**config.mk**
```make
export PLATFORM = asap7
export DESIGN_NAME = mem_apb_requester
export DESIGN_NICKNAME = d
export VERILOG_FILES = /design/src/rtl/mem_apb_pkg.sv /design/src/rtl/mem_apb_wait_timer.sv /design/src/rtl/mem_apb_requester.sv
export SDC_FILE = /design/constraint.sdc
export NUM_CORES = 1
export LEC_CHECK = 0
export ABC_AREA = 1
export BUFFER_PORTS_ARGS = -buffer_cell BUFx2_ASAP7_75t_R
export CAP_MARGIN = 20
export CORE_AREA = 1 1 9 10
export CORNER = BC
export CTS_CLUSTER_DIAMETER = 50
export DETAILED_ROUTE_END_ITERATION = 8
export DIE_AREA = 0 0 10 11
export PLACE_DENSITY = 0.59
export SYNTH_ARGS = -nofsm -noshare
export SYNTH_HDL_FRONTEND = slang
export SYNTH_SLANG_ARGS = --single-unit
```
**constraint.sdc**
```tcl
# times in ps, capacitances in fF
create_clock -name clk -period 410 [get_ports clk]
set_input_delay 61.5 -clock clk [delete_from_list [all_inputs] [get_ports clk]]
set_output_delay 61.5 -clock clk [all_outputs]
set_load 2 [all_outputs]
```
**src/rtl/mem_apb_pkg.sv**
```systemverilog
// Shared types and default widths for the register-bank
// memory slave and its bus requester.
package mem_apb_pkg;

  localparam int MEM_DATA_WIDTH = 8;
  localparam int MEM_ADDR_WIDTH = 5;
  localparam int MEM_TIMEOUT    = 16;

  typedef enum logic [1:0] {
    REQ_IDLE,
    REQ_SETUP,
    REQ_ACCESS
  } req_state_t;

endpackage

```
**src/rtl/mem_apb_wait_timer.sv**
```systemverilog
// Wait-state counter for the access phase: clear, saturating
// increment, and a terminal flag at TIMEOUT_CYCLES-1.
module mem_apb_wait_timer #(
  parameter int TIMEOUT_CYCLES = 16
) (
  input  logic clk,
  input  logic reset_n,
  input  logic clr,
  input  logic inc,
  output logic term
);

  localparam int TW =
    (TIMEOUT_CYCLES > 0) ? $clog2(TIMEOUT_CYCLES + 1) : 1;
  localparam logic [TW-1:0] LAST =
    (TIMEOUT_CYCLES > 0) ? TW'(TIMEOUT_CYCLES - 1) : '0;
  localparam logic [TW-1:0] TOP =
    (TIMEOUT_CYCLES > 0) ? TW'(TIMEOUT_CYCLES) : '0;

  logic [TW-1:0] count;

  // Count access-phase wait cycles; saturate instead of wrapping.
  always_ff @(posedge clk or negedge reset_n) begin
    if (!reset_n) begin
      count <= '0;
    end else if (clr) begin
      count <= '0;
    end else if (inc && count != TOP) begin
      count <= count + TW'(1);
    end
  end

  assign term = (TIMEOUT_CYCLES != 0) && (count == LAST);

endmodule

```
**src/rtl/mem_apb_requester.sv**
```systemverilog
// Bus requester: one command at a time through SETUP/ACCESS,
// answered by a single-cycle response pulse (data or timeout).
module mem_apb_requester
  import mem_apb_pkg::*;
#(
  parameter int DATA_WIDTH     = MEM_DATA_WIDTH,
  parameter int ADDR_WIDTH     = MEM_ADDR_WIDTH,
  parameter int TIMEOUT_CYCLES = MEM_TIMEOUT
) (
  input  logic                  clk,
  input  logic                  reset_n,
  input  logic                  cmd_valid,
  output logic                  cmd_ready,
  input  logic                  cmd_wr,
  input  logic [ADDR_WIDTH-1:0] cmd_addr,
  input  logic [DATA_WIDTH-1:0] cmd_wdata,
  output logic                  rsp_valid,
  output logic [DATA_WIDTH-1:0] rsp_rdata,
  output logic                  rsp_err,
  output logic                  sel,
  output logic                  enable,
  output logic                  wr,
  output logic [ADDR_WIDTH-1:0] addr,
  output logic [DATA_WIDTH-1:0] wdata,
  input  logic                  ready,
  input  logic [DATA_WIDTH-1:0] rdata
);

  req_state_t            state, state_n;
  logic                  sel_n, enable_n, wr_n;
  logic [ADDR_WIDTH-1:0] addr_n;
  logic [DATA_WIDTH-1:0] wdata_n, rsp_rdata_n;
  logic                  rsp_valid_n, rsp_err_n;
  logic                  tmr_clr, tmr_inc, tmr_term;

  mem_apb_wait_timer #(
    .TIMEOUT_CYCLES(TIMEOUT_CYCLES)
  ) u_timer (
    .clk    (clk),
    .reset_n(reset_n),
    .clr    (tmr_clr),
    .inc    (tmr_inc),
    .term   (tmr_term)
  );

  assign cmd_ready = (state == REQ_IDLE);

  // Next state and next value of every registered output.
  always_comb begin
    state_n     = state;
    sel_n       = sel;
    enable_n    = enable;
    wr_n        = wr;
    addr_n      = addr;
    wdata_n     = wdata;
    rsp_valid_n = 1'b0;
    rsp_rdata_n = rsp_rdata;
    rsp_err_n   = rsp_err;
    tmr_clr     = 1'b0;
    tmr_inc     = 1'b0;
    unique case (state)
      REQ_IDLE: begin
        if (cmd_valid) begin
          wr_n     = cmd_wr;
          addr_n   = cmd_addr;
          wdata_n  = cmd_wdata;
          sel_n    = 1'b1;
          enable_n = 1'b0;
          state_n  = REQ_SETUP;
        end
      end
      REQ_SETUP: begin
        enable_n = 1'b1;
        tmr_clr  = 1'b1;
        state_n  = REQ_ACCESS;
      end
      REQ_ACCESS: begin
        if (ready || tmr_term) begin
          rsp_valid_n = 1'b1;
          rsp_err_n   = !ready;
          rsp_rdata_n = (ready && !wr) ? rdata : '0;
          sel_n       = 1'b0;
          enable_n    = 1'b0;
          wr_n        = 1'b0;
          addr_n      = '0;
          wdata_n     = '0;
          state_n     = REQ_IDLE;
        end
        tmr_inc = !ready;
      end
      default: state_n = REQ_IDLE;
    endcase
  end

  // State and output registers; reset drops the bus at once.
  always_ff @(posedge clk or negedge reset_n) begin
    if (!reset_n) begin
      state     <= REQ_IDLE;
      sel       <= 1'b0;
      enable    <= 1'b0;
      wr        <= 1'b0;
      addr      <= '0;
      wdata     <= '0;
      rsp_valid <= 1'b0;
      rsp_rdata <= '0;
      rsp_err   <= 1'b0;
    end else begin
      state     <= state_n;
      sel       <= sel_n;
      enable    <= enable_n;
      wr        <= wr_n;
      addr      <= addr_n;
      wdata     <= wdata_n;
      rsp_valid <= rsp_valid_n;
      rsp_rdata <= rsp_rdata_n;
      rsp_err   <= rsp_err_n;
    end
  end

endmodule

```
## Yosys cells after proc, flatten, opt, wreduce, memory -nomap -nowiden

Cells that the tools add are included.

| operators by class | value |
|---|---|
| add/sub/neg operators | 1 |
| equality and inequality tests | 6 |
| muxes and demuxes | 23 |
| reductions and logical operators | 13 |

Operators by type and width:

| operator | count |
|---|---|
| two-way mux 8 bit | 3 |
| two-way mux 5 bit | 4 |
| one-hot mux 8 bit (2 select lines) | 1 |
| one-hot mux 5 bit (2 select lines) | 1 |
| two-way mux 1 bit | 8 |
| one-hot mux 2 bit (3 select lines) | 1 |
| AND reduction 3 bit | 2 |
| adder 5 x 1 -> 5 bit (second input constant) | 1 |
| equality test 5 x 4 -> 1 bit (second input constant) | 1 |
| != test 5 bit (second input constant) | 1 |
| two-way mux 2 bit | 2 |
| != test 2 bit (second input constant) | 2 |
| one-hot mux 1 bit (2 select lines) | 2 |
| AND reduction 2 bit | 2 |
| nonzero test 2 bit | 2 |
| one-hot mux 1 bit (3 select lines) | 1 |
| nonzero test 3 bit | 1 |
| equality test 2 x 1 -> 1 bit (second input constant) | 1 |
| equality test 2 bit (second input constant) | 1 |
| logical AND 1 bit | 2 |
| logical NOT 1 bit | 2 |
| logical NOT 2 bit | 1 |
| logical OR 1 bit | 1 |

| word-level totals | value |
|---|---|
| register bits | 33 |
| output and inout bits | 27 |
| logic and storage cells | 53 |

## Logic depth before layout (Yosys ltp)

Gate-level depths: netlist of the first run.

| logic depth | value |
|---|---|
| depth after elaboration | 5 |
| gate-level depth with buffers | 7 |
| depth with buffers taken out | 6 |

## By module

Synthesis of the first run repeated with hierarchy kept, for this count alone.

| second synthesis, totals | value |
|---|---|
| cells, all modules | 166 |
| area, all modules | 24.538 um^2 |

Modules (own cells, without submodules):

| module | instances | cells an instance | area each (um^2) | seq. area each (um^2) |
|---|---|---|---|---|
| mem_apb_requester | 1 | 131 | 19.654 | 10.614 |
| mem_apb_wait_timer | 1 | 35 | 4.884 | 1.895 |

## Least setup slack after synthesis of the first run

Ideal clock, no wire load.

| timing | value |
|---|---|
| path type | flip-flop to flip-flop |
| start | register u_timer.count[3] |
| end | register wr |
| arrival | 155.9 ps |
| required time | 394.7 ps |
| setup slack | 238.8 ps |
| cell stages (with the launch flop) | 7 |
| path buffers | 2 |
| clock period less this slack | 171.2 ps |
| cell sequence | DFFASRHQNx1 > NOR3x2 > AOI21x1 > BUFx6f > OAI21x1 > BUFx6f > OAI21x1 |

| between the ends | value |
|---|---|
| longest elaborated chain between the ends | 4 |

Ends and longest elaborated chain:

| element | line | source |
|---|---|---|
| start: declaration | mem_apb_wait_timer.sv:20 | `logic [TW-1:0] count;` |
| start signal: assignment | mem_apb_wait_timer.sv:29 | `count <= count + TW'(1);` |
| equality test 5 x 4 -> 1 bit | mem_apb_wait_timer.sv:33 | `assign term = (TIMEOUT_CYCLES != 0) && (count == LAST);` |
| logical OR 1 bit | mem_apb_requester.sv:78 | `if (ready \|\| tmr_term) begin` |
| != test 2 bit (no line) | n/a |  |
| AND reduction 3 bit (no line) | n/a |  |
| end signal: assignment | mem_apb_requester.sv:111 | `wr <= wr_n;` |
| end: declaration | mem_apb_requester.sv:22 | `output logic wr,` |

No other way between the ends.
A chain may end at the register's enable or synchronous reset.

## Worst setup path after layout of the first run

| timing | value |
|---|---|
| start | register u_timer.count[2] |
| end | register addr[4] |

| between the ends | value |
|---|---|
| longest elaborated chain between the ends | 4 |

Ends and longest elaborated chain:

| element | line | source |
|---|---|---|
| equality test 5 x 4 -> 1 bit | mem_apb_wait_timer.sv:33 |  |
| logical OR 1 bit | mem_apb_requester.sv:78 |  |
| != test 2 bit (no line) | n/a |  |
| AND reduction 3 bit (no line) | n/a |  |
| end signal: assignment | mem_apb_requester.sv:112 | `addr <= addr_n;` |
| end: declaration | mem_apb_requester.sv:23 | `output logic [ADDR_WIDTH-1:0] addr,` |

No other way between the ends.

==> results of run 1 <==
[layout by cell type, fill, tap and decap left out]
cell type,Yosys,routed
DFFASRHQNx1,33,33
NOR2x1,7,7
AOI21x1,2,2
TIEHIx1,1,33
NOR3x2,1,1
INVx3,1,1
NOR2x2,2,2
AND4x1,1,1
NAND2x2,1,1
NAND3x1,1,1
BUFx2,0,58
OR2x2,1,1
BUFx12,0,2
AND2x2,3,3
OAI21x1,35,35
OA21x2,1,1
INVx1,32,32
OR4x1,1,1
NAND2x1,24,24
AND3x1,2,2
AO21x1,4,4
AOI211x1,1,1
INVx2,3,3
[power groups by stage]
stage	clock (mW)	sequential (mW)	combinational, mW
6_report	0.0925	0.214	0.244
5_1_grt	0.0968	0.218	0.260
4_1_cts	0.0938	0.215	0.249
2_1_floorplan	0	0.213	0.183
3_5_place_dp	0	0.218	0.249
3_3_place_gp	0	0.218	0.247
[flip-flops by register name, indices dropped and copies added, names as in the netlist]
name           flops
rsp_rdata          8
wdata              8
addr               5
u_timer.count      5
state              2
enable             1
rsp_err            1
rsp_valid          1
sel                1
wr                 1
[path summary, 6_finish.rpt]
kind                                         startpoint                        to  cells past startpoint
setup reg to reg           u_timer.count[2]$_DFFE_PN0P_       addr[4]$_DFFE_PN0P_                      4
min in group asynchronous                       reset_n      wdata[2]$_DFFE_PN0P_                      1
setup / recovery           u_timer.count[2]$_DFFE_PN0P_       addr[4]$_DFFE_PN0P_                      4
max in group asynchronous                       reset_n  rsp_rdata[3]$_DFFE_PN0P_                      1
hold / removal                             cmd_wdata[7]      wdata[7]$_DFFE_PN0P_                      3
hold reg to reg                         sel$_DFFE_PN0P_           sel$_DFFE_PN0P_                      1
[critical path, stage by stage (launching register included)]
cell	delay, ps
DFFASRHQNx1	64
NOR3x2	17
AOI21x1	43
OAI21x1	56
OAI21x1	19
[routing by layer]
metal  GRT usage  vias to the layer above
M7             0                        -
M6             0                        0
M5        0.0213                        0
M4        0.0365                       24
M3        0.0931                       78
M2         0.104                      840
M1             -                      633
[final cells by class]
cell class                      count  area, um^2
Multi-Input combinational cell     87        9.27
Timing Repair Buffer               52        3.79
Tap cell                           66        1.92
Tie cell                           33        1.44
Inverter                           36        1.65
Clock buffer                        8       0.904
Fill cell                         418        39.2
Sequential cell                    33        12.5
[cells by family (layout without fill, tap and decap cells)]
family | Yosys count | after routing
simple gates | 44 | 44
compound gates | 43 | 43
buf+inv | 40 | 96
flops | 33 | 33
other cells | 1 | 33
[stage by stage]
step	instance area [um^2]	utilization	instances	worst slack, ps
2_1_floorplan	25.4	-	193	239
3_3_place_gp	30.6	0.432	307	197
3_5_place_dp	30.6	0.432	307	194
4_1_cts	31.5	0.445	315	193
5_1_grt	31.5	0.445	315	184
6_report	31.5	0.445	315	193
==> results.yml, run 1 <==
status:
  status: "finished, final reports clean"
die:
  die_h_um: 11
  design.core.area_um2: 70.7
  io_pins: 53
  dieWidth_um: 10
  dieArea_um2: 110
  start_util: 0.339
  fp-row-count: 33
cells_and_area:
  layout-drive-gt1-share: 0.293
  area_delta_synth_final_pct: 31.2
  num_antenna_cells: 0
  num-nets-final: 274
power_and_ir_drop:
  power_mw: 0.550
  swShare: 0.413
  power.leakage_nw: 13.1
  internal_power_mw: 0.323
  clkPwrFrac: 0.168
  p_comb_frac: 0.443
  ir_worst_vdd_mv: 2.73
  switching_power_mw: 0.227
  power_density_nw_per_um2: 17500
  power.share.sequential: 0.389
synthesis:
  syn_inst: 161
  synth_xor_area_frac: 0
  synth-seq-cells: 33
  yosys.area_share.simple: 0.180
  synth_warnings: 1
  yosys-top-cells-area: "DFFASRHQNx1, OAI21x1, NAND2x1"
  synth_area_um2: 24.0
  synthAdderAreaFrac: 0
  synth_commonest_cells: "OAI21x1, DFFASRHQNx1, INVx1"
  synth_top_area_share: 0.521
  ys.flop_type: "DFFASRHQNx1"
  async_reset_ff_frac: 1.00
  synth_comb_area_leader: "compound AO/OA/AOI/OAI gates"
  yosysSeqAreaShare: 0.521
  yosysMostFrequentCell: "OAI21x1"
  synth_top_area_cell: "DFFASRHQNx1"
  synth_compound_area_frac: 0.206
  synth_cell_types: 23
  avgSynthCellArea_um2: 0.149
clock_network:
  cts_hold_buf: 0
  cts_tree: "built"
  clock_latency_ps: 37
  clk_pin_slew_ps: 23
  cts_root_buffer: "BUFx2"
  cts_resized: 0
  cts_setup_buffers: 0
  clock_sinks: 33
  cts_max_path_buffers: 2
  htree_levels: 2
  cts_buffers: 5
sta:
  hold_ws_ps: 34.4
  fin_skew_ps: 2.91
  setup_viol: 0
  slew_violations: 0
  final-hold-violation-count: 0
  rsz0062_at_grt: "no"
  worstMarginPinSlew_ps: 122
  slew_headroom: 0.620
  final.min_clock_period_ps: 217
  period_share: 0.529
  max_freq_ghz: 4.61
  tns_ps: 0
setup_path:
  start_kind: "register"
  crit_arrival_ps: 240
  critPathCaptureType: "register"
  worstPathRequired_ps: 434
  crit_type: "reg2reg"
  critPathMaxFanout: 15
  reg2reg_slack_ps: 193
route:
  wl_m4_um: 53
  m3WireLength_um: 195
  routed_wl_um: 424
  m2_length_um: 156
  drtIter0Drc: 39
  drt_pass1_iterations: 4
  drtAntennaViolNets: 0
  wl_per_cell_um: 1.35
  topRoutingLayerUsed: "M5"
  vias_per_cell: 5.00
  drc: 0
  dr_total_vias: 1575
global_routing:
  grt_max_degree: 34
  grt_usage: 0.0514
  grt-ovfl-total: 0
  grt_pass1_vias: 1586
  grt_pass1_wl_um: 709
placed_design:
  io_buffers: 52
  gp_congestion: 0.549
  dpl.hpwl_um: 326
job:
  drv_cap: 0
min_path:
  hold_class: "in2reg"
No activity file was read; power rests on OpenSTA's default activity.
==> run 2, diff against run 1 <==
==> constraint.sdc (replaced) <==
# times in ps, capacitances in fF
create_clock -name clk -period 200 [get_ports clk]
set_input_delay 30 -clock clk [delete_from_list [all_inputs] [get_ports clk]]
set_output_delay 30 -clock clk [all_outputs]
set_load 2 [all_outputs]
==> run 2 against run 1 <==
Effect of this change:
- via count increased by 1.9%
- worst hold slack got worse by 32 ps
- sequential power increased by 100%
- count of clock-buffer cells in the layout decreased by 1
- first-iteration DRC count decreased by 38%
- non-clock buffer count increased by 4
- combinational power increased by 110%
- design area increased by 0.60%
- clock power increased by 64%
- final cell count increased by 1.3%
==> results.yml, run 2 (synthesized netlist as in run 1, its figures left out) <==
global_routing:
  grt-ovfl-total: 0
  grt_pass1_wl_um: 719
  grt_pass1_vias: 1636
  grt_usage: 0.0512
  grt_max_degree: 34
die:
  die_h_um: 11
  io_pins: 53
  dieArea_um2: 110
  fp-row-count: 33
  start_util: 0.339
  design.core.area_um2: 70.7
  dieWidth_um: 10
route:
  routed_wl_um: 420
  drt_pass1_iterations: 2
  m2_length_um: 155
  vias_per_cell: 5.03
  drtAntennaViolNets: 0
  drc: 0
  dr_total_vias: 1605
  drtIter0Drc: 24
  wl_per_cell_um: 1.32
  wl_m4_um: 52
  m3WireLength_um: 194
sta:
  worstMarginPinSlew_ps: 112
  rsz0062_at_grt: "no"
  setup_viol: 0
  final-hold-violation-count: 0
  final.min_clock_period_ps: 174
  period_share: 0.868
  max_freq_ghz: 5.76
  slew_headroom: 0.651
  slew_violations: 0
  fin_skew_ps: 3.26
  tns_ps: 0
cells_and_area:
  area_delta_synth_final_pct: 32.0
  reg_top3: "rsp_rdata (8), wdata (8)"
  layout_common_cells: "BUFx2, OAI21x1, DFFASRHQNx1, TIEHIx1, INVx1"
  num_antenna_cells: 0
  layout.cells.most_common: "BUFx2"
  layout-drive-gt1-share: 0.304
  num-nets-final: 278
  fill_cells: 401
  multi_input_area_um2: 9.27
  final_cells: 319
  area.sequential_um2: 12.5
placed_design:
  gp_congestion: 0.513
  dpl.hpwl_um: 340
  dp.cells: 311
  io_buffers: 52
setup_path:
  critPathMaxFanout: 9
  reg2reg_to: "rsp_rdata[1]$_DFFE_PN0P_"
  crit_buf_inv: 2
  path_delay_family: "flip-flops"
  crit_type: "reg2reg"
  r2r_start: "u_timer.count[1]$_DFFE_PN0P_"
  cp_cell_sequence: "NOR2x2 > AOI21x1 > BUFx3 > NOR2x2 > INVx2 > OAI21x1"
  ff2ff_path_depth: 6
  start_kind: "register"
  cp_slowest_cell: "DFFASRHQNx1"
  crit_top_cell: "NOR2x2"
  max_stage_delay_ps: 56
  worstPathRequired_ps: 225
  reg2reg_slack_ps: 26
  critPathCaptureType: "register"
  crit_arrival_ps: 198
power_and_ir_drop:
  internal_power_mw: 0.633
  power_density_nw_per_um2: 34900
  switching_power_mw: 0.474
  power.leakage_nw: 13.3
  swShare: 0.428
  power.share.sequential: 0.395
  clkPwrFrac: 0.137
  p_comb_frac: 0.468
  ir_worst_vdd_mv: 6.46
clock_network:
  htree_levels: 2
  cts_setup_buffers: 0
  cts_tree: "built"
  clk_pin_slew_ps: 24
  cts_buffers: 5
  clock_sinks: 33
  clock_latency_ps: 37
  cts_hold_buf: 0
  cts_root_buffer: "BUFx2"
  cts_max_path_buffers: 2
  cts_resized: 0
min_path:
  holdPathEnd: "addr[3]$_DFFE_PN0P_"
  hold_class: "in2reg"
  whs_path_depth: 3
  hold_start: "cmd_addr[3]"
status:
  status: "finished, final reports clean"
job:
  drv_cap: 0
run 2: how the worst max path moves through the flow:
stage,from,slack (ps),cells past startpoint,end
after floorplan,u_timer.count[3]$_DFFE_PN0P_,29,6,wr$_DFFE_PN0P_
after global placement,u_timer.count[1]$_DFFE_PN0P_,33,6,rsp_rdata[0]$_DFFE_PN0P_
after detailed placement,u_timer.count[1]$_DFFE_PN0P_,30,6,rsp_rdata[2]$_DFFE_PN0P_
after CTS,u_timer.count[1]$_DFFE_PN0P_,27,6,rsp_rdata[6]$_DFFE_PN0P_
after global routing,u_timer.count[1]$_DFFE_PN0P_,19,6,rsp_rdata[6]$_DFFE_PN0P_
final,u_timer.count[1]$_DFFE_PN0P_,26,6,rsp_rdata[1]$_DFFE_PN0P_
run 2: routing by layer:
layer / vias up / part of all wire / GRT usage
M3: 80 / 0.46 / 0.0928
M7: - / 0 / 0
M5: 0 / 0.043 / 0.0206
M1: 641 / - / -
M4: 27 / 0.12 / 0.0320
M6: 0 / 0 / 0
M2: 857 / 0.37 / 0.108
run 2: layout make-up:
cell class              instances  area share
well taps                      66      0.0607
clock inverters                 1     0.00230
flip-flops and latches         33       0.395
multi-input cells              87       0.293
repair buffers                 56       0.133
tie cells                      33      0.0456
inverters                      36      0.0520
clock buffers                   7      0.0193
run 2: worst reg2reg max path: stages (launching register included):
cell	delay (ps)
DFFASRHQNx1	56
NOR2x2	18
AOI21x1	14
BUFx3	25
NOR2x2	15
INVx2	18
OAI21x1	14
run 2: power by group through the flow:
stage | Sequential, mW | Combinational [mW] | Clock, mW
2_1_floorplan | 0.437 | 0.375 | 0
3_3_place_gp | 0.446 | 0.524 | 0
3_5_place_dp | 0.445 | 0.527 | 0
4_1_cts | 0.438 | 0.527 | 0.153
5_1_grt | 0.445 | 0.550 | 0.160
6_report | 0.437 | 0.518 | 0.152
run 2: metrics by stage:
stage,hold slack [ps],instance area [um^2],power (mW),setup WS (ps),utilization
after global routing,0.549,31.7,1.15,19.0,0.448
after global placement,38.2,31.0,0.970,32.9,0.438
final,2.88,31.7,1.11,26.4,0.448
after CTS,2.40,31.7,1.12,26.9,0.448
after floorplan,13.1,25.4,0.812,28.8,-
after detailed placement,38.1,31.0,0.971,30.2,0.438
==> run 3, diff against run 2 <==
--- a/config.mk
+++ b/config.mk
@@ -14,6 +14,7 @@
 export DETAILED_ROUTE_END_ITERATION = 8
 export DIE_AREA = 0 0 10 11
 export PLACE_DENSITY = 0.59
+export REMOVE_ABC_BUFFERS = 1
 export SYNTH_ARGS = -nofsm -noshare
 export SYNTH_HDL_FRONTEND = slang
 export SYNTH_SLANG_ARGS = --single-unit
==> run 3 against run 2 <==
Effect of this change:
- combinational power decreased by 2%
- power increased by 2.6%
- register-to-register slack improved by 3 ps
- final cell count decreased by 0.63%
- flip-flop and latch count unchanged
- critical endpoint is now addr[4]$_DFFE_PN0P_
- clock power increased by 26%
- via count decreased by 1.3%
- count of clock-buffer cells in the layout increased by 1
==> results.yml, run 3 (synthesized netlist as in run 1, its figures left out) <==
setup_path:
  worstPathRequired_ps: 225
  critPathMaxFanout: 15
  crit_top_cell: "OAI21x1"
  critPathCaptureType: "register"
  start_kind: "register"
  max_stage_delay_ps: 64
  cp_cell_sequence: "NOR3x2 > AOI21x1 > OAI21x1 > BUFx3 > OAI21x1"
  path_delay_family: "flip-flops"
  crit_buf_inv: 1
  cp_slowest_cell: "DFFASRHQNx1"
  crit_type: "reg2reg"
  crit_arrival_ps: 195
route:
  drc: 0
  drtIter0Drc: 16
  vias_per_cell: 5.00
  dr_total_vias: 1584
  drt_pass1_iterations: 2
  drtAntennaViolNets: 0
  routed_wl_um: 427
  wl_per_cell_um: 1.35
die:
  dieWidth_um: 10
  fp-row-count: 33
  io_pins: 53
  start_util: 0.339
  die_h_um: 11
  dieArea_um2: 110
  design.core.area_um2: 70.7
placed_design:
  io_buffers: 52
  place_ws_ps: 33.8
  gp_congestion: 0.517
  dpl.hpwl_um: 328
  dp.cells: 309
global_routing:
  gr-usage-m2: 0.101
  grt_usage: 0.0507
  grt_pass1_vias: 1617
  grt-ovfl-total: 0
  grt-busiest-layer: "M2"
  grt_max_degree: 34
  grtUsagem4: 0.0410
  grt_pass1_wl_um: 701
  grt_use_m3: 0.0878
power_and_ir_drop:
  power.leakage_nw: 13.2
  power_density_nw_per_um2: 35900
  ir_worst_vdd_mv: 5.58
status:
  status: "finished, final reports clean"
sta:
  slew_violations: 0
  rsz0062_at_grt: "no"
  slew_headroom: 0.659
  period_share: 0.851
  worstMarginPinSlew_ps: 109
  fin_ws_ps: 29.8
  tns_ps: 0
  setup_viol: 0
  max_freq_ghz: 5.87
  fin_skew_ps: 3.06
  final-hold-violation-count: 0
  final.min_clock_period_ps: 170
min_path:
  hold_class: "in2reg"
cells_and_area:
  area_delta_synth_final_pct: 32.0
  layout-drive-gt1-share: 0.299
  reg_top3: "rsp_rdata (8), wdata (8)"
  layout_common_cells: "BUFx2, OAI21x1, DFFASRHQNx1, TIEHIx1, INVx1"
  num-nets-final: 276
  final_util: 0.448
  layout.cells.most_common: "BUFx2"
  final_cells: 317
  num_antenna_cells: 0
job:
  drv_cap: 0
clock_network:
  cts_buffers: 5
  cts_tree: "built"
  clock_latency_ps: 38
  cts_max_path_buffers: 2
  cts_setup_buffers: 0
  clock_sinks: 33
  clk_pin_slew_ps: 23
  cts_resized: 0
  htree_levels: 2
  cts_root_buffer: "BUFx2"
  cts_hold_buf: 0
## run 3: cell count changes in the layout (fill, tap and decap cells not counted)
| cell | previous run | this run |
|---|---|---|
| BUFx6f | 1 | 0 |
| BUFx3 | 3 | 2 |
| INVx3 | 2 | 1 |
| BUFx12 | 0 | 2 |
| BUFx8 | 1 | 0 |
## run 3: path summary, 6_finish.rpt
path / cells after the start / startpoint / slack (ps) / endpoint
min in group asynchronous: 1 / reset_n / 7 / wdata[3]$_DFFE_PN0P_
setup / recovery: 5 / u_timer.count[2]$_DFFE_PN0P_ / 30 / addr[4]$_DFFE_PN0P_
hold reg to reg: 1 / rsp_err$_DFFE_PN0P_ / 38 / rsp_err$_DFFE_PN0P_
hold / removal: 3 / cmd_wdata[7] / 3 / wdata[7]$_DFFE_PN0P_
setup reg to reg: 5 / u_timer.count[2]$_DFFE_PN0P_ / 30 / addr[4]$_DFFE_PN0P_
max in group asynchronous: 1 / reset_n / 169 / rsp_rdata[6]$_DFFE_PN0P_
## run 3: power by group
part           switching [mW]  internal, mW  leakage (nW)
Clock                  0.0842         0.107         0.718
Sequential             0.0741         0.365          3.61
Combinational           0.312         0.194          8.89
## run 3: cell type report
cell class / instances / area (um^2)
clock buffer: 8 / 0.904
fill: 415 / 39.1
inverter: 36 / 1.65
multi-input combinational: 87 / 9.27
sequential: 33 / 12.5
tap: 66 / 1.92
tie: 33 / 1.44
timing repair buffer: 54 / 3.97
## run 3: per-layer routing
metal / vias to the layer above / routed length [um]
M7: - / 0
M6: 0 / 0
M5: 0 / 19
M4: 20 / 58
M3: 81 / 188
M2: 846 / 161
M1: 637 / -
## run 3: worst min-delay path, delay by kind of cell
| kind | cells | cell delay (ps) |
|---|---|---|
| and+or+nand+nor | 1 | 8 |
| buffers and inverters | 1 | 11 |
| AOI/OAI and AO/OA | 1 | 6 |
## run 3: through the flow
step                hold WS, ps  total power, mW  instance area, um^2
floorplan                  13.1            0.795                 24.9
global placement           38.0            0.958                 30.8
detailed placement         38.1            0.960                 30.8
CTS                        2.08             1.15                 31.7
global route              0.773             1.18                 31.7
finish                     2.53             1.14                 31.7
